<file path="src/rtl/imem_loader_pkg.sv">
// ============================================================================
//  Module      : imem_loader_pkg
//  Description : Shared types and constants for the instruction-memory loader.
//  Revision    : 1.0  initial release
// ============================================================================
`default_nettype none

package imem_loader_pkg;

  // Loader FSM states; CHK is only reachable when checksumming is built in.
  typedef enum logic [2:0] {
    IDLE   = 3'd0,
    LEN_LO = 3'd1,
    LEN_HI = 3'd2,
    DATA   = 3'd3,
    WRITE  = 3'd4,
    CHK    = 3'd5,
    DONE   = 3'd6,
    ERROR  = 3'd7
  } state_t;

  // First byte of every frame.
  localparam logic [7:0] SYNC_BYTE = 8'hA5;

endpackage

`default_nettype wire

</file>
<file path="src/rtl/imem_loader_byte_packer.sv">
// ============================================================================
//  Module      : byte_packer
//  Description : Collects four bytes (LSB first) into a 32-bit little-endian
//                word. word_full/word are valid in the cycle byte3 is taken.
//  Revision    : 1.0  initial release
// ============================================================================
`default_nettype none

module byte_packer (
  input  logic        clk,
  input  logic        reset_n,
  input  logic        clear,
  input  logic        take,
  input  logic [7:0]  byte_in,
  output logic        word_full,
  output logic [31:0] word
);

  logic [1:0]  byte_cnt;
  logic [23:0] shift;

  // Byte counter and shift-in of the first three bytes of a word.
  always_ff @(posedge clk or negedge reset_n) begin
    if (!reset_n) begin
      byte_cnt <= 2'd0;
      shift    <= 24'd0;
    end else if (clear) begin
      byte_cnt <= 2'd0;
      shift    <= 24'd0;
    end else if (take) begin
      byte_cnt <= byte_cnt + 2'd1;
      shift    <= {byte_in, shift[23:8]};
    end
  end

  // The fourth byte completes the word combinationally so it can be
  // registered into the write port on the same edge it is accepted.
  always_comb begin
    word_full = take && (byte_cnt == 2'd3);
    word      = {byte_in, shift};
  end

endmodule

`default_nettype wire

</file>
<file path="src/rtl/imem_loader.sv">
// ============================================================================
//  Module      : imem_loader
//  Description : Receives a program image as a byte stream framed as
//                SYNC, LEN_LO, LEN_HI, LEN*4 data bytes, writes the packed
//                words into instruction memory and holds the CPU in reset
//                until the image is loaded.
//                Build option: define LOADER_CHECKSUM_EN to require a
//                trailing XOR checksum byte after the data.
//  Revision    : 1.0  initial release
// ============================================================================
`default_nettype none

module imem_loader
  import imem_loader_pkg::*;
#(
  parameter logic [31:0] BASE_ADDR = 32'h0000_0000,
  parameter int          MAX_WORDS = 65536
) (
  input  logic        clk,
  input  logic        reset_n,
  input  logic        rx_valid,
  input  logic [7:0]  rx_data,
  output logic        rx_ready,
  input  logic        start,
  output logic        mem_we,
  output logic [31:0] mem_addr,
  output logic [31:0] mem_wdata,
  output logic        cpu_hold,
  output logic        load_done,
  output logic        load_err
);

  localparam logic [31:0] MAX_WORDS_U = 32'(MAX_WORDS);

`ifdef LOADER_CHECKSUM_EN
  localparam state_t AFTER_LAST = CHK;
`else
  localparam state_t AFTER_LAST = DONE;
`endif

  state_t      state;
  state_t      next_state;
  logic        xfer;
  logic [7:0]  len_lo;
  logic [15:0] len;
  logic [15:0] len_in;
  logic [15:0] word_idx;
  logic        len_too_big;
  logic        last_word;
  logic        word_full;
  logic [31:0] packed_word;

  logic        mem_we_d;
  logic [31:0] mem_addr_d;
  logic [31:0] mem_wdata_d;
  logic        cpu_hold_d;
  logic        load_done_d;
  logic        load_err_d;

`ifdef LOADER_CHECKSUM_EN
  logic [7:0]  xor_acc;
`endif

  assign xfer        = rx_valid && rx_ready;
  assign len_in      = {rx_data, len_lo};
  assign len_too_big = {16'd0, len_in} > MAX_WORDS_U;
  // 32-bit compare so word_idx+1 cannot overflow for len = 16'hFFFF.
  assign last_word   = ({16'd0, word_idx} + 32'd1) == {16'd0, len};

  byte_packer u_packer (
    .clk       (clk),
    .reset_n   (reset_n),
    .clear     (state == IDLE),
    .take      ((state == DATA) && xfer),
    .byte_in   (rx_data),
    .word_full (word_full),
    .word      (packed_word)
  );

  // State register.
  always_ff @(posedge clk or negedge reset_n) begin
    if (!reset_n) state <= IDLE;
    else          state <= next_state;
  end

  // Next-state decode.
  always_comb begin
    next_state = state;
    case (state)
      IDLE:   if (xfer && (rx_data == SYNC_BYTE)) next_state = LEN_LO;
      LEN_LO: if (xfer) next_state = LEN_HI;
      LEN_HI: begin
        if (xfer) begin
          if (len_in == 16'd0)  next_state = AFTER_LAST;
          else if (len_too_big) next_state = ERROR;
          else                  next_state = DATA;
        end
      end
      DATA:   if (word_full) next_state = WRITE;
      WRITE:  next_state = last_word ? AFTER_LAST : DATA;
      CHK: begin
`ifdef LOADER_CHECKSUM_EN
        if (xfer) next_state = (rx_data == xor_acc) ? DONE : ERROR;
`else
        next_state = ERROR;
`endif
      end
      DONE:   if (start) next_state = IDLE;
      ERROR:  if (start) next_state = IDLE;
      default: next_state = IDLE;
    endcase
  end

  // Output decode: rx_ready straight from state, everything else as the
  // value to be registered on the coming edge.
  always_comb begin
    rx_ready    = (state == IDLE) || (state == LEN_LO) || (state == LEN_HI) ||
                  (state == DATA) || (state == CHK);
    mem_we_d    = word_full;
    mem_addr_d  = word_full ? (BASE_ADDR + {14'd0, word_idx, 2'b00}) : mem_addr;
    mem_wdata_d = word_full ? packed_word : mem_wdata;
    load_done_d = (next_state == DONE);
    load_err_d  = (next_state == ERROR);
    cpu_hold_d  = (next_state != DONE);
  end

  // Registered outputs; the CPU is held until the image is accepted.
  always_ff @(posedge clk or negedge reset_n) begin
    if (!reset_n) begin
      mem_we    <= 1'b0;
      mem_addr  <= 32'd0;
      mem_wdata <= 32'd0;
      load_done <= 1'b0;
      load_err  <= 1'b0;
      cpu_hold  <= 1'b1;
    end else begin
      mem_we    <= mem_we_d;
      mem_addr  <= mem_addr_d;
      mem_wdata <= mem_wdata_d;
      load_done <= load_done_d;
      load_err  <= load_err_d;
      cpu_hold  <= cpu_hold_d;
    end
  end

  // Frame bookkeeping: length latch and word index.
  always_ff @(posedge clk or negedge reset_n) begin
    if (!reset_n) begin
      len_lo   <= 8'd0;
      len      <= 16'd0;
      word_idx <= 16'd0;
    end else begin
      if (state == IDLE)            word_idx <= 16'd0;
      if (state == WRITE)           word_idx <= word_idx + 16'd1;
      if ((state == LEN_LO) && xfer) len_lo  <= rx_data;
      if ((state == LEN_HI) && xfer) len     <= len_in;
    end
  end

`ifdef LOADER_CHECKSUM_EN
  // Running XOR of data bytes, restarted for every frame.
  always_ff @(posedge clk or negedge reset_n) begin
    if (!reset_n)                    xor_acc <= 8'd0;
    else if (state == IDLE)          xor_acc <= 8'd0;
    else if ((state == DATA) && xfer) xor_acc <= xor_acc ^ rx_data;
  end
`endif

endmodule

`default_nettype wire

</file>
<file path="config.mk">
export PLATFORM = asap7
export DESIGN_NAME = imem_loader
export DESIGN_NICKNAME = d
export VERILOG_FILES = /design/src/rtl/imem_loader_pkg.sv /design/src/rtl/imem_loader_byte_packer.sv /design/src/rtl/imem_loader.sv
export SDC_FILE = /design/constraint.sdc
export NUM_CORES = 1
export LEC_CHECK = 0
export BUFFER_PORTS_ARGS = -buffer_cell BUFx2_ASAP7_75t_R
export CAP_MARGIN = 15
export CORE_MARGIN = 1.2
export CORE_UTILIZATION = 55
export CORNER = TC
export CTS_BUF_LIST = BUFx8_ASAP7_75t_R
export DETAILED_ROUTE_END_ITERATION = 8
export HOLD_SLACK_MARGIN = 12.0
export PLACE_DENSITY_LB_ADDON = 0.1
export SLEW_MARGIN = 15
export SYNTH_ARGS = -nofsm -noshare
export SYNTH_HDL_FRONTEND = slang
export SYNTH_HIERARCHICAL = 1
export SYNTH_MINIMUM_KEEP_SIZE = 0
export SYNTH_SLANG_ARGS = --single-unit
</file>
<file path="constraint.sdc">
# times in ps, capacitances in fF
create_clock -name clk -period 500 [get_ports clk]
set_clock_uncertainty 15 [all_clocks]
set_input_delay 125 -clock clk [delete_from_list [all_inputs] [get_ports clk]]
set_output_delay 125 -clock clk [all_outputs]
set_load 0.5 [all_outputs]
</file>
Word level (Yosys, flattened, before mapping)
Index checks and enable logic that the tools add are counted.
{ "totals": {"ff_bits": 121, "latchBits": 0, "mem_bits_rw": 0, "mem_bits_ro": 0, "input_bits": 12, "out_inout_bits": 69, "wordCells": 57, "memories": 0} }
{ "op_classes": {"addsub": 3, "n_mul": 0, "div": 0, "n_lt_le_gt_ge": 0, "eq_ne": 13, "shift": 0, "mux": 14, "bitwise": 0, "reduce_logical": 15} }
{ "op_table": {"columns": ["cell", "count"], "rows": [
  ["2-to-1 mux 24 bit", 2],
  ["2-to-1 mux 16 bit", 2],
  ["2-to-1 mux 3 bit", 7],
  ["case mux 3 bit (7 select lines)", 1],
  ["equality test 3 bit (second input constant)", 6],
  ["adder 16 x 1 -> 17 bit (second input constant)", 1],
  ["equality test 17 x 16 -> 1 bit", 1],
  ["adder 16 x 1 -> 16 bit (second input constant)", 1],
  ["zero test 16 bit", 1],
  ["equality test 8 bit (second input constant)", 1],
  ["equality test 3 x 2 -> 1 bit (second input constant)", 2],
  ["logical AND 1 bit", 6],
  ["logical OR 1 bit", 4],
  ["2-to-1 mux 2 bit", 2],
  ["nonzero test 2 bit", 2],
  ["equality test 3 x 1 -> 1 bit (second input constant)", 1],
  ["zero test 3 bit", 1],
  ["!= test 3 bit (second input constant)", 1],
  ["adder 2 x 1 -> 2 bit (second input constant)", 1],
  ["equality test 2 bit (second input constant)", 1],
  ["OR reduction 2 bit", 1]
]} }

Logic depth before layout (Yosys ltp)
Gate-level depths: netlist of the first run.
{ "depth": {"depth_word": 11, "ltp_mapped": 13, "mapped_depth_nobuf": 11} }

By module
Netlist of the first run, hierarchy kept.
{ "by_module_without_submodules": {"columns": ["mod", "n_inst", "cells_each", "area_each_um2", "seq_area_each_um2"], "rows": [
  ["imem_loader", 1, 531, 75.422, 36.013],
  ["byte_packer", 1, 121, 18.619, 9.856]
]} }

Worst setup path before layout of the first run
Ideal clock, no wire load.
{ "synth_path": {"kind": "register to register", "start": "reg word_idx[3]", "end": "reg load_done", "setup_ps": 21.7, "arrival_ps": 397.5, "required_ps": 463.3, "slack_ps": 65.8, "stages_incl_launch_ff": 11, "path_buffers": 2, "synth_period_minus_slack_ps": 434.2, "cell_sequence": "DFFASRHQNx1 -> OR5x1 -> BUFx6f -> OR4x1 -> BUFx6f -> XNOR2x1 -> OR5x1 -> OR4x1 -> OA31x2 -> INVx4 -> AND4x2"} }
{ "synth_between": {"elab_chain_cells": 5} }
{ "synth_rtl": {"columns": ["element", "line_no", "source"], "rows": [
  ["from (decl)", "imem_loader.sv:47", "logic [15:0] word_idx;"],
  ["from (signal assigned)", "imem_loader.sv:154", "if (state == WRITE) word_idx <= word_idx + 16'd1;"],
  ["adder 16 x 1 -> 17 bit", "imem_loader.sv:68", "assign last_word = ({16'd0, word_idx} + 32'd1) == {16'd0, len};"],
  ["equality test 17 x 16 -> 1 bit", "imem_loader.sv:68", null],
  ["2-to-1 mux 3 bit", "imem_loader.sv:100", "WRITE: next_state = last_word ? AFTER_LAST : DATA;"],
  ["case mux 3 bit (7 select lines)", "imem_loader.sv:89", "case (state)"],
  ["named net next_state[2]", "imem_loader.sv:42", "state_t next_state;"],
  ["equality test 3 bit", "imem_loader.sv:122", "load_done_d = (next_state == DONE);"],
  ["named net load_done_d", "imem_loader.sv:57", "logic load_done_d;"],
  ["to (signal assigned)", "imem_loader.sv:140", "load_done <= load_done_d;"],
  ["to (decl)", "imem_loader.sv:29", "output logic load_done,"]
]} }
The timed path passes the listed nets, and every way through them passes these cells.
A chain may end at the register's enable or synchronous reset.

Final worst setup path of the first run
Ends and elaborated chain as after synthesis.

==> results of run 1 <==
per-layer routing:
layer	part of all wire	vias up	track usage
M1	-	2303	-
M2	0.41	3430	0.224
M3	0.48	363	0.167
M4	0.092	58	0.0266
M5	0.025	0	0.0267
M6	0	0	0
M7	0	-	0
metrics by stage:
step	hold slack, ps	cells	util
floorplan	43.1	786	-
global placement	46.4	903	0.627
detailed placement	46.9	903	0.627
CTS	46.6	935	0.655
global route	49.4	935	0.655
finish	46.0	935	0.655
worst max-delay path, cell delays in order, from the launching register on:
cell,delay (ps)
DFFASRHQNx1,81
OR5x1,59
BUFx3,32
NOR3x1,29
XNOR2x2,42
OR5x1,48
OR4x1,42
OA31x2,31
INVx4,10
AND4x2,34
worst min path at each step:
stage | end | slack, ps
final | len[2] | 46
after global routing | len[2] | 49
after CTS | len[2] | 47
after detailed placement | len[2] | 47
after global placement | len[2] | 46
after floorplan | len[2] | 43
Yosys cell counts, types with 11 or more instances:
library cell / number / area, um2
AND2x2: 45 / 3.94
AO21x1: 63 / 5.51
BUFx2: 49 / 3.57
DFFASRHQNx1: 121 / 45.9
INVx1: 100 / 4.37
NAND2x1: 58 / 5.07
NOR2x1: 24 / 2.10
OA211x2: 27 / 3.15
OA21x2: 28 / 2.86
OAI21x1: 12 / 1.40
OR3x1: 14 / 1.22
OR4x1: 13 / 1.33
XNOR2x2: 11 / 1.76
layout make-up:
| type | instances | area [um2] | share of cell area |
|---|---|---|---|
| Clock buffer | 22 | 3.85 | 0.0356 |
| Clock inverter | 10 | 0.816 | 0.00755 |
| Multi-Input combinational cell | 363 | 37.6 | 0.348 |
| Tap cell | 94 | 2.74 | 0.0253 |
| Timing Repair Buffer | 86 | 6.66 | 0.0616 |
| Tie cell | 137 | 5.99 | 0.0554 |
| Sequential cell | 121 | 45.9 | 0.424 |
| Inverter | 102 | 4.65 | 0.0430 |
flip-flops by register name, summed over array words and instances (netlist names), 2 cells and up:
register,count
len,16
len_lo,8
mem_addr,16
mem_wdata,32
state,3
u_packer/byte_cnt,2
u_packer/shift,24
word_idx,16
cell families (layout without fill, tap and decap cells):
logic type,count (synthesis),count (layout),synth area share
AOI/OAI and AO/OA,156,156,0.178
xor gates and xnor gates,22,22,0.0377
buffers and inverters,165,220,0.111
DFF,121,121,0.488
other,3,137,0.00140
and+or+nand+nor,185,185,0.184
where the power goes:
group / switching [W] / internal, W
clock network: 0.000117 / 0.000156
logic: 0.000234 / 0.000267
registers: 0.0000805 / 0.000433
==> impl_metrics.env, run 1 <==
export IMPL_max_vdd_ir_drop_mv=3.18
export IMPL_rsz0062_at_grt="false"
export IMPL_reg2reg_slack_ps=56
export IMPL_reg2reg_depth=9
export IMPL_hold_viol_final=0
export IMPL_worstHoldStart="len[2]"
export IMPL_clock_path_buffers=2
export IMPL_finalWorstSetupSlack_ps=55.8
export IMPL_fin_crit_ps=444
export IMPL_yosys_warnings=33
export IMPL_cp_required_ps=529
export IMPL_antenna_left=0
export IMPL_seq_area_frac_synth=0.488
export IMPL_io_pins=81
export IMPL_fmax_mhz=2250
export IMPL_coreArea_um2=165
export IMPL_min_period_over_period=0.888
export IMPL_relSlewSlack=0.447
export IMPL_worstHoldPathType="reg2reg"
export IMPL_drc=0
export IMPL_path_class="reg2reg"
export IMPL_place_ws_ps=57.1
export IMPL_floorplan_die_area_um2=240
export IMPL_num_nets_final=840
export IMPL_drv_cap=0
export IMPL_worstReg2RegEnd="load_done"
export IMPL_total_power_w=0.00129
export IMPL_p_per_area_nw_per_um2=11900
export IMPL_cp_arrival_ps=473
export IMPL_r2r_start="word_idx[3]"
export IMPL_dpl_cell_area_um2=104
export IMPL_grt_pass1_wl_um=2810
export IMPL_drive_gt1_frac=0.303
export IMPL_insertedDiodeCount=0
export IMPL_cts_made_buffers=17
export IMPL_gp_congestion=0.580
export IMPL_syn_inst=652
export IMPL_portBuffers=64
export IMPL_clockRootBuffer="BUFx8"
export IMPL_crit_end="load_done"
export IMPL_grt_pass1_vias=5535
export IMPL_setup_tns_final_ps=0
export IMPL_startpoint="word_idx[3]"
export IMPL_overflow=0
export IMPL_num_vias=6154
export IMPL_syn_mean_instance_area_um2=0.144
export IMPL_cellLeakagePower_nw=74.0
export IMPL_slew_violations=0
export IMPL_start_util=0.569
export IMPL_async_reset_ff_frac=1.00
export IMPL_tightest_slew_ps=177
export IMPL_m2_length_um=703
export IMPL_numClockSinks=121
export IMPL_dp_hpwl_um=1280
export IMPL_cts_resized=0
export IMPL_final_cell_mix="DFFASRHQNx1 (121), TIEHIx1 (121), INVx1 (101)"
export IMPL_hold_buffers=0
export IMPL_first_iter_violations=148
export IMPL_fin_area_um2=108
export IMPL_viasPerCell=6.58
export IMPL_cts_tree="done"
export IMPL_drt_total_wl_um=1730
export IMPL_path_clk_slew_ps=15
export IMPL_grt_start_max_net_pins=68
export IMPL_cts_setup_buffers=0
export IMPL_grt_total_usage=0.0902
export IMPL_holdPathStages=1
export IMPL_wl_m4_um=160
export IMPL_end_kind="flip-flop"
export IMPL_die_h_um=15.5
export IMPL_die_x_um=15.5
export IMPL_htree_levels=4
export IMPL_m3_length_um=822
export IMPL_synthesis_area_um2=94.0
export IMPL_critPathLaunchType="flip-flop"
export IMPL_wl_per_cell_um=1.85
export IMPL_synthToLayoutAreaGrowth_pct=15.1
export IMPL_synth_cell_types=42
export IMPL_setup_viol=0
export IMPL_clk_latency_ps=62
export IMPL_firstDrtPassIters=3
export IMPL_rows=47
export IMPL_ys_flop_type="DFFASRHQNx1"
export IMPL_cp_max_fo=9
export IMPL_fillers=874
export IMPL_status="complete, no violations"
export IMPL_ys_ff_latch=121
Note: power is estimated with default switching activity, not from simulation.
==> inputs of run 2 (changes only) <==
--- a/config.mk
+++ b/config.mk
@@ -7,8 +7,10 @@
 export LEC_CHECK = 0
 export BUFFER_PORTS_ARGS = -buffer_cell BUFx2_ASAP7_75t_R
 export CAP_MARGIN = 15
+export CELL_PAD_IN_SITES_DETAIL_PLACEMENT = 0
+export CELL_PAD_IN_SITES_GLOBAL_PLACEMENT = 1
 export CORE_MARGIN = 1.2
-export CORE_UTILIZATION = 55
+export CORE_UTILIZATION = 49
 export CORNER = TC
 export CTS_BUF_LIST = BUFx8_ASAP7_75t_R
 export DETAILED_ROUTE_END_ITERATION = 8
==> impl_metrics.env, run 2 (synthesis gave the netlist of run 1 again) <==
export IMPL_clockRootBuffer="BUFx8"
export IMPL_coreArea_um2=186
export IMPL_grt_pass1_vias=5616
export IMPL_reg2reg_slack_ps=58
export IMPL_antenna_left=0
export IMPL_portBuffers=64
export IMPL_cp_arrival_ps=470
export IMPL_viasPerCell=6.47
export IMPL_cts_setup_buffers=0
export IMPL_place_ws_ps=61.5
export IMPL_relSlewSlack=0.350
export IMPL_top_usage_layer="M2"
export IMPL_path_clk_slew_ps=14
export IMPL_min_period_over_period=0.884
export IMPL_dp_hpwl_um=1270
export IMPL_cts_tree="done"
export IMPL_worstHoldStart="len[2]"
export IMPL_path_delay_family="simple AND/OR/NAND/NOR gates"
export IMPL_grt_pass1_wl_um=2810
export IMPL_grt_util_m2=0.213
export IMPL_rows=50
export IMPL_reg_largest_list="mem_wdata: 32 flops, u_packer/shift: 24 flops"
export IMPL_finalWorstSetupSlack_ps=58.2
export IMPL_die_x_um=16.3
export IMPL_max_vdd_ir_drop_mv=3.24
export IMPL_synthToLayoutAreaGrowth_pct=14.5
export IMPL_fin_area_um2=108
export IMPL_crit_buf_inv=2
export IMPL_clock_path_buffers=2
export IMPL_max_stage_delay_ps=81
export IMPL_gr_usage_m4=0.0282
export IMPL_floorplan_die_area_um2=264
export IMPL_overflow=0
export IMPL_seqCellArea_um2=45.9
export IMPL_regMostFlops="mem_wdata"
export IMPL_numClockSinks=121
export IMPL_drive_gt1_frac=0.300
export IMPL_r2r_start="word_idx[3]"
export IMPL_cp_required_ps=528
export IMPL_reg2reg_depth=9
export IMPL_die_h_um=16.3
export IMPL_grt_total_usage=0.0829
export IMPL_drv_cap=0
export IMPL_multi_input_area_um2=37.6
export IMPL_fin_crit_ps=442
export IMPL_p_per_area_nw_per_um2=11600
export IMPL_gp_congestion=0.560
export IMPL_setup_viol=0
export IMPL_critPathLaunchType="flip-flop"
export IMPL_hold_buffers=0
export IMPL_firstDrtPassIters=3
export IMPL_status="complete, no violations"
export IMPL_wl_per_cell_um=1.85
export IMPL_num_vias=6069
export IMPL_cp_common_cell="OR5x1"
export IMPL_fmax_mhz=2260
export IMPL_crit_chain="OR5x1 > BUFx3 > NOR3x1 > XNOR2x2 > OR5x1 > OR4x1 > OA31x2 > INVx4 > AND4x2"
export IMPL_holdPathStages=1
export IMPL_end_kind="flip-flop"
export IMPL_m3_usage=0.148
export IMPL_dpl_cell_area_um2=104
export IMPL_drc=0
export IMPL_fillers=1033
export IMPL_first_iter_violations=142
export IMPL_largest_reg_flops=32
export IMPL_clk_latency_ps=61
export IMPL_tightest_slew_ps=208
export IMPL_insertedDiodeCount=0
export IMPL_io_pins=81
export IMPL_setup_tns_final_ps=0
export IMPL_path_class="reg2reg"
export IMPL_num_nets_final=838
export IMPL_worstReg2RegEnd="load_done"
export IMPL_cts_resized=0
export IMPL_hold_path_end="len[2]"
export IMPL_worstHoldPathType="reg2reg"
export IMPL_rsz0062_at_grt="false"
export IMPL_grt_start_max_net_pins=67
export IMPL_slew_violations=0
export IMPL_hold_viol_final=0
export IMPL_holdWs_ps=45.7
export IMPL_drt_total_wl_um=1740
export IMPL_cts_made_buffers=17
export IMPL_cp_max_fo=9
export IMPL_cellLeakagePower_nw=72.9
export IMPL_cp_slowest_cell="DFFASRHQNx1"
export IMPL_final_cell_mix="DFFASRHQNx1 (121), TIEHIx1 (121), INVx1 (102)"
export IMPL_start_util=0.506
export IMPL_htree_levels=4
==> run 2: cell count changes in the layout (fill, tap and decap cells not counted), sizes merged <==
cell / previous run / this run
BUF: 108 / 101
INV: 112 / 116
==> run 2: how the worst max path moves through the flow <==
stage | from | to | depth (start not counted)
4_1_cts | word_idx[3] | load_done | 8
3_5_place_dp | word_idx[3] | load_done | 9
2_1_floorplan | word_idx[3] | load_done | 10
5_1_grt | word_idx[3] | load_done | 9
3_3_place_gp | word_idx[3] | load_done | 9
6_report | word_idx[3] | load_done | 9
==> run 2: final cells by class <==
class	count	share of cell area
sequential	121	0.426
multi-input combinational	363	0.349
timing repair buffer	84	0.0613
tie	137	0.0557
inverter	102	0.0432
clock buffer	17	0.0276
tap	100	0.0271
clock inverter	14	0.00961
==> run 2: metrics by stage <==
stage,cells,utilization,total power [W]
floorplan,786,-,0.000928
CTS,938,0.579,0.00126
global route,938,0.579,0.00131
detailed placement,907,0.558,0.00102
finish,938,0.579,0.00125
global placement,907,0.558,0.00102
==> run 2: routing by layer <==
| layer | up-vias | wire length [um] |
|---|---|---|
| M2 | 3376 | 738 |
| M7 | - | 0 |
| M1 | 2298 | - |
| M5 | 0 | 35 |
| M3 | 347 | 776 |
| M6 | 0 | 0 |
| M4 | 48 | 187 |
==> run 2: power by group <==
group	switching [W]	leakage, nW	total (W)	internal, W
Combinational	0.000233	47.5	0.000501	0.000268
Clock	0.000115	5.16	0.000240	0.000125
Sequential	0.0000784	20.2	0.000512	0.000434
==> run 2: worst reg2reg max path: stages, from the launching register on <==
cell,delay [ps]
DFFASRHQNx1,81
OR5x1,59
BUFx3,32
NOR3x1,29
XNOR2x2,42
OR5x1,48
OR4x1,43
OA31x2,32
INVx4,10
AND4x2,35
==> inputs of run 3 (changes only) <==
--- a/config.mk
+++ b/config.mk
@@ -10,7 +10,7 @@
 export CELL_PAD_IN_SITES_DETAIL_PLACEMENT = 0
 export CELL_PAD_IN_SITES_GLOBAL_PLACEMENT = 1
 export CORE_MARGIN = 1.2
-export CORE_UTILIZATION = 49
+export CORE_UTILIZATION = 45
 export CORNER = TC
 export CTS_BUF_LIST = BUFx8_ASAP7_75t_R
 export DETAILED_ROUTE_END_ITERATION = 8
==> impl_metrics.env, run 3 (synthesis gave the netlist of run 1 again) <==
export IMPL_end_kind="flip-flop"
export IMPL_hold_path_end="len[2]"
export IMPL_path_clk_slew_ps=16
export IMPL_htree_levels=4
export IMPL_wl_per_cell_um=1.88
export IMPL_r2r_start="state[0]"
export IMPL_setup_tns_final_ps=0
export IMPL_cts_setup_buffers=0
export IMPL_min_period_over_period=0.916
export IMPL_final_cell_mix="DFFASRHQNx1 (121), TIEHIx1 (121), INVx1 (101)"
export IMPL_largest_reg_flops=32
export IMPL_cts_tree="done"
export IMPL_coreArea_um2=202
export IMPL_viasPerCell=6.46
export IMPL_status="complete, no violations"
export IMPL_rows=52
export IMPL_reg2reg_depth=11
export IMPL_synthToLayoutAreaGrowth_pct=15.1
export IMPL_drive_gt1_frac=0.301
export IMPL_grt_start_max_net_pins=54
export IMPL_grt_pass1_vias=5457
export IMPL_final_util=0.537
export IMPL_grt_total_usage=0.0780
export IMPL_gp_congestion=0.532
export IMPL_worstHoldStart="len[2]"
export IMPL_cp_common_cell="INVx1"
export IMPL_fin_crit_ps=458
export IMPL_rsz0062_at_grt="false"
export IMPL_worstHoldPathType="reg2reg"
export IMPL_floorplan_die_area_um2=284
export IMPL_max_vdd_ir_drop_mv=3.02
export IMPL_hold_viol_final=0
export IMPL_total_power_w=0.00127
export IMPL_first_iter_violations=146
export IMPL_clock_path_buffers=2
export IMPL_regMostFlops="mem_wdata"
export IMPL_fmax_mhz=2180
export IMPL_clockRootBuffer="BUFx8"
export IMPL_portBuffers=64
export IMPL_crit_chain="INVx1 > AND3x1 > AND2x2 > INVx11 > NOR3x2 > INVx1 > OA21x2 > OA211x2 > AO221x1 > AOI21x1 > AND4x2"
export IMPL_cts_made_buffers=17
export IMPL_cts_resized=0
export IMPL_overflow=0
export IMPL_fillers=1110
export IMPL_die_x_um=16.9
export IMPL_hold_buffers=0
export IMPL_tightest_slew_ps=190
export IMPL_setup_viol=0
export IMPL_io_pins=81
export IMPL_path_class="reg2reg"
export IMPL_worstReg2RegEnd="load_done"
export IMPL_start_util=0.466
export IMPL_reg2reg_slack_ps=42
export IMPL_critPathLaunchType="flip-flop"
export IMPL_drv_cap=0
export IMPL_die_h_um=16.9
export IMPL_p_per_area_nw_per_um2=11700
export IMPL_firstDrtPassIters=4
export IMPL_numClockSinks=121
export IMPL_relSlewSlack=0.407
export IMPL_drc=0
export IMPL_reg_largest_list="mem_wdata: 32 flops, u_packer/shift: 24 flops"
export IMPL_num_vias=6083
export IMPL_cp_slowest_cell="DFFASRHQNx1"
export IMPL_cp_arrival_ps=486
export IMPL_cellLeakagePower_nw=73.2
export IMPL_grt_pass1_wl_um=2830
export IMPL_cp_max_fo=21
export IMPL_slew_violations=0
export IMPL_antenna_left=0
export IMPL_cp_required_ps=528
export IMPL_dp_hpwl_um=1300
export IMPL_holdPathStages=1
export IMPL_max_stage_delay_ps=80
export IMPL_drt_total_wl_um=1770
export IMPL_insertedDiodeCount=0
export IMPL_num_nets_final=837
export IMPL_clk_latency_ps=63
-- run 3: per-stage QoR --
step	instance area [um2]	std cells	setup WS [ps]	hold slack [ps]
4_1_cts	108	942	43.9	47.0
3_3_place_gp	104	910	49.6	48.2
2_1_floorplan	99.9	786	65.8	43.1
5_1_grt	108	942	29.0	50.3
6_report	108	942	42.0	46.1
3_5_place_dp	104	910	41.9	47.4
-- run 3: per-layer routing --
layer | GRT usage | wire [um] | vias up
M1 | - | - | 2297
M2 | 0.199 | 770 | 3402
M3 | 0.141 | 806 | 335
M4 | 0.0229 | 156 | 49
M5 | 0.0216 | 40 | 0
M6 | 0 | 0 | 0
M7 | 0 | 0 | -
-- run 3: critical path, delay by kind of cell, from the launching register on --
family,cells,cell delay (ps)
DFF,1,80
AOI/OAI and AO/OA,4,118
buffers and inverters,3,78
and+or+nand+nor,4,145
-- run 3: layout make-up --
| class | count | area, um2 | area share |
|---|---|---|---|
| well taps | 104 | 3.03 | 0.0280 |
| tie cells | 137 | 5.99 | 0.0554 |
| clock inverters | 14 | 1.41 | 0.0131 |
| clock buffers | 18 | 3.15 | 0.0291 |
| inverters | 102 | 4.65 | 0.0430 |
| repair buffers | 83 | 6.52 | 0.0602 |
| multi-input cells | 363 | 37.6 | 0.348 |
| flip-flops and latches | 121 | 45.9 | 0.424 |
-- run 3: report_power, final --
part / leakage (nW) / switching [W] / total (W) / internal, W
sequential: 20.2 / 0.0000787 / 0.000512 / 0.000433
clock: 5.69 / 0.000124 / 0.000259 / 0.000135
combinational: 47.3 / 0.000232 / 0.000500 / 0.000267
total: 73.2 / 0.000435 / 0.00127 / 0.000835
-- run 3: worst max-delay path by stage --
stage / start / to / slack [ps] / cells after the start
2_1_floorplan: word_idx[3] / load_done / 66 / 10
3_3_place_gp: rx_valid / load_done / 50 / 10
3_5_place_dp: rx_valid / load_done / 42 / 10
4_1_cts: state[0] / load_done / 44 / 11
5_1_grt: state[0] / load_done / 29 / 11
6_report: state[0] / load_done / 42 / 11
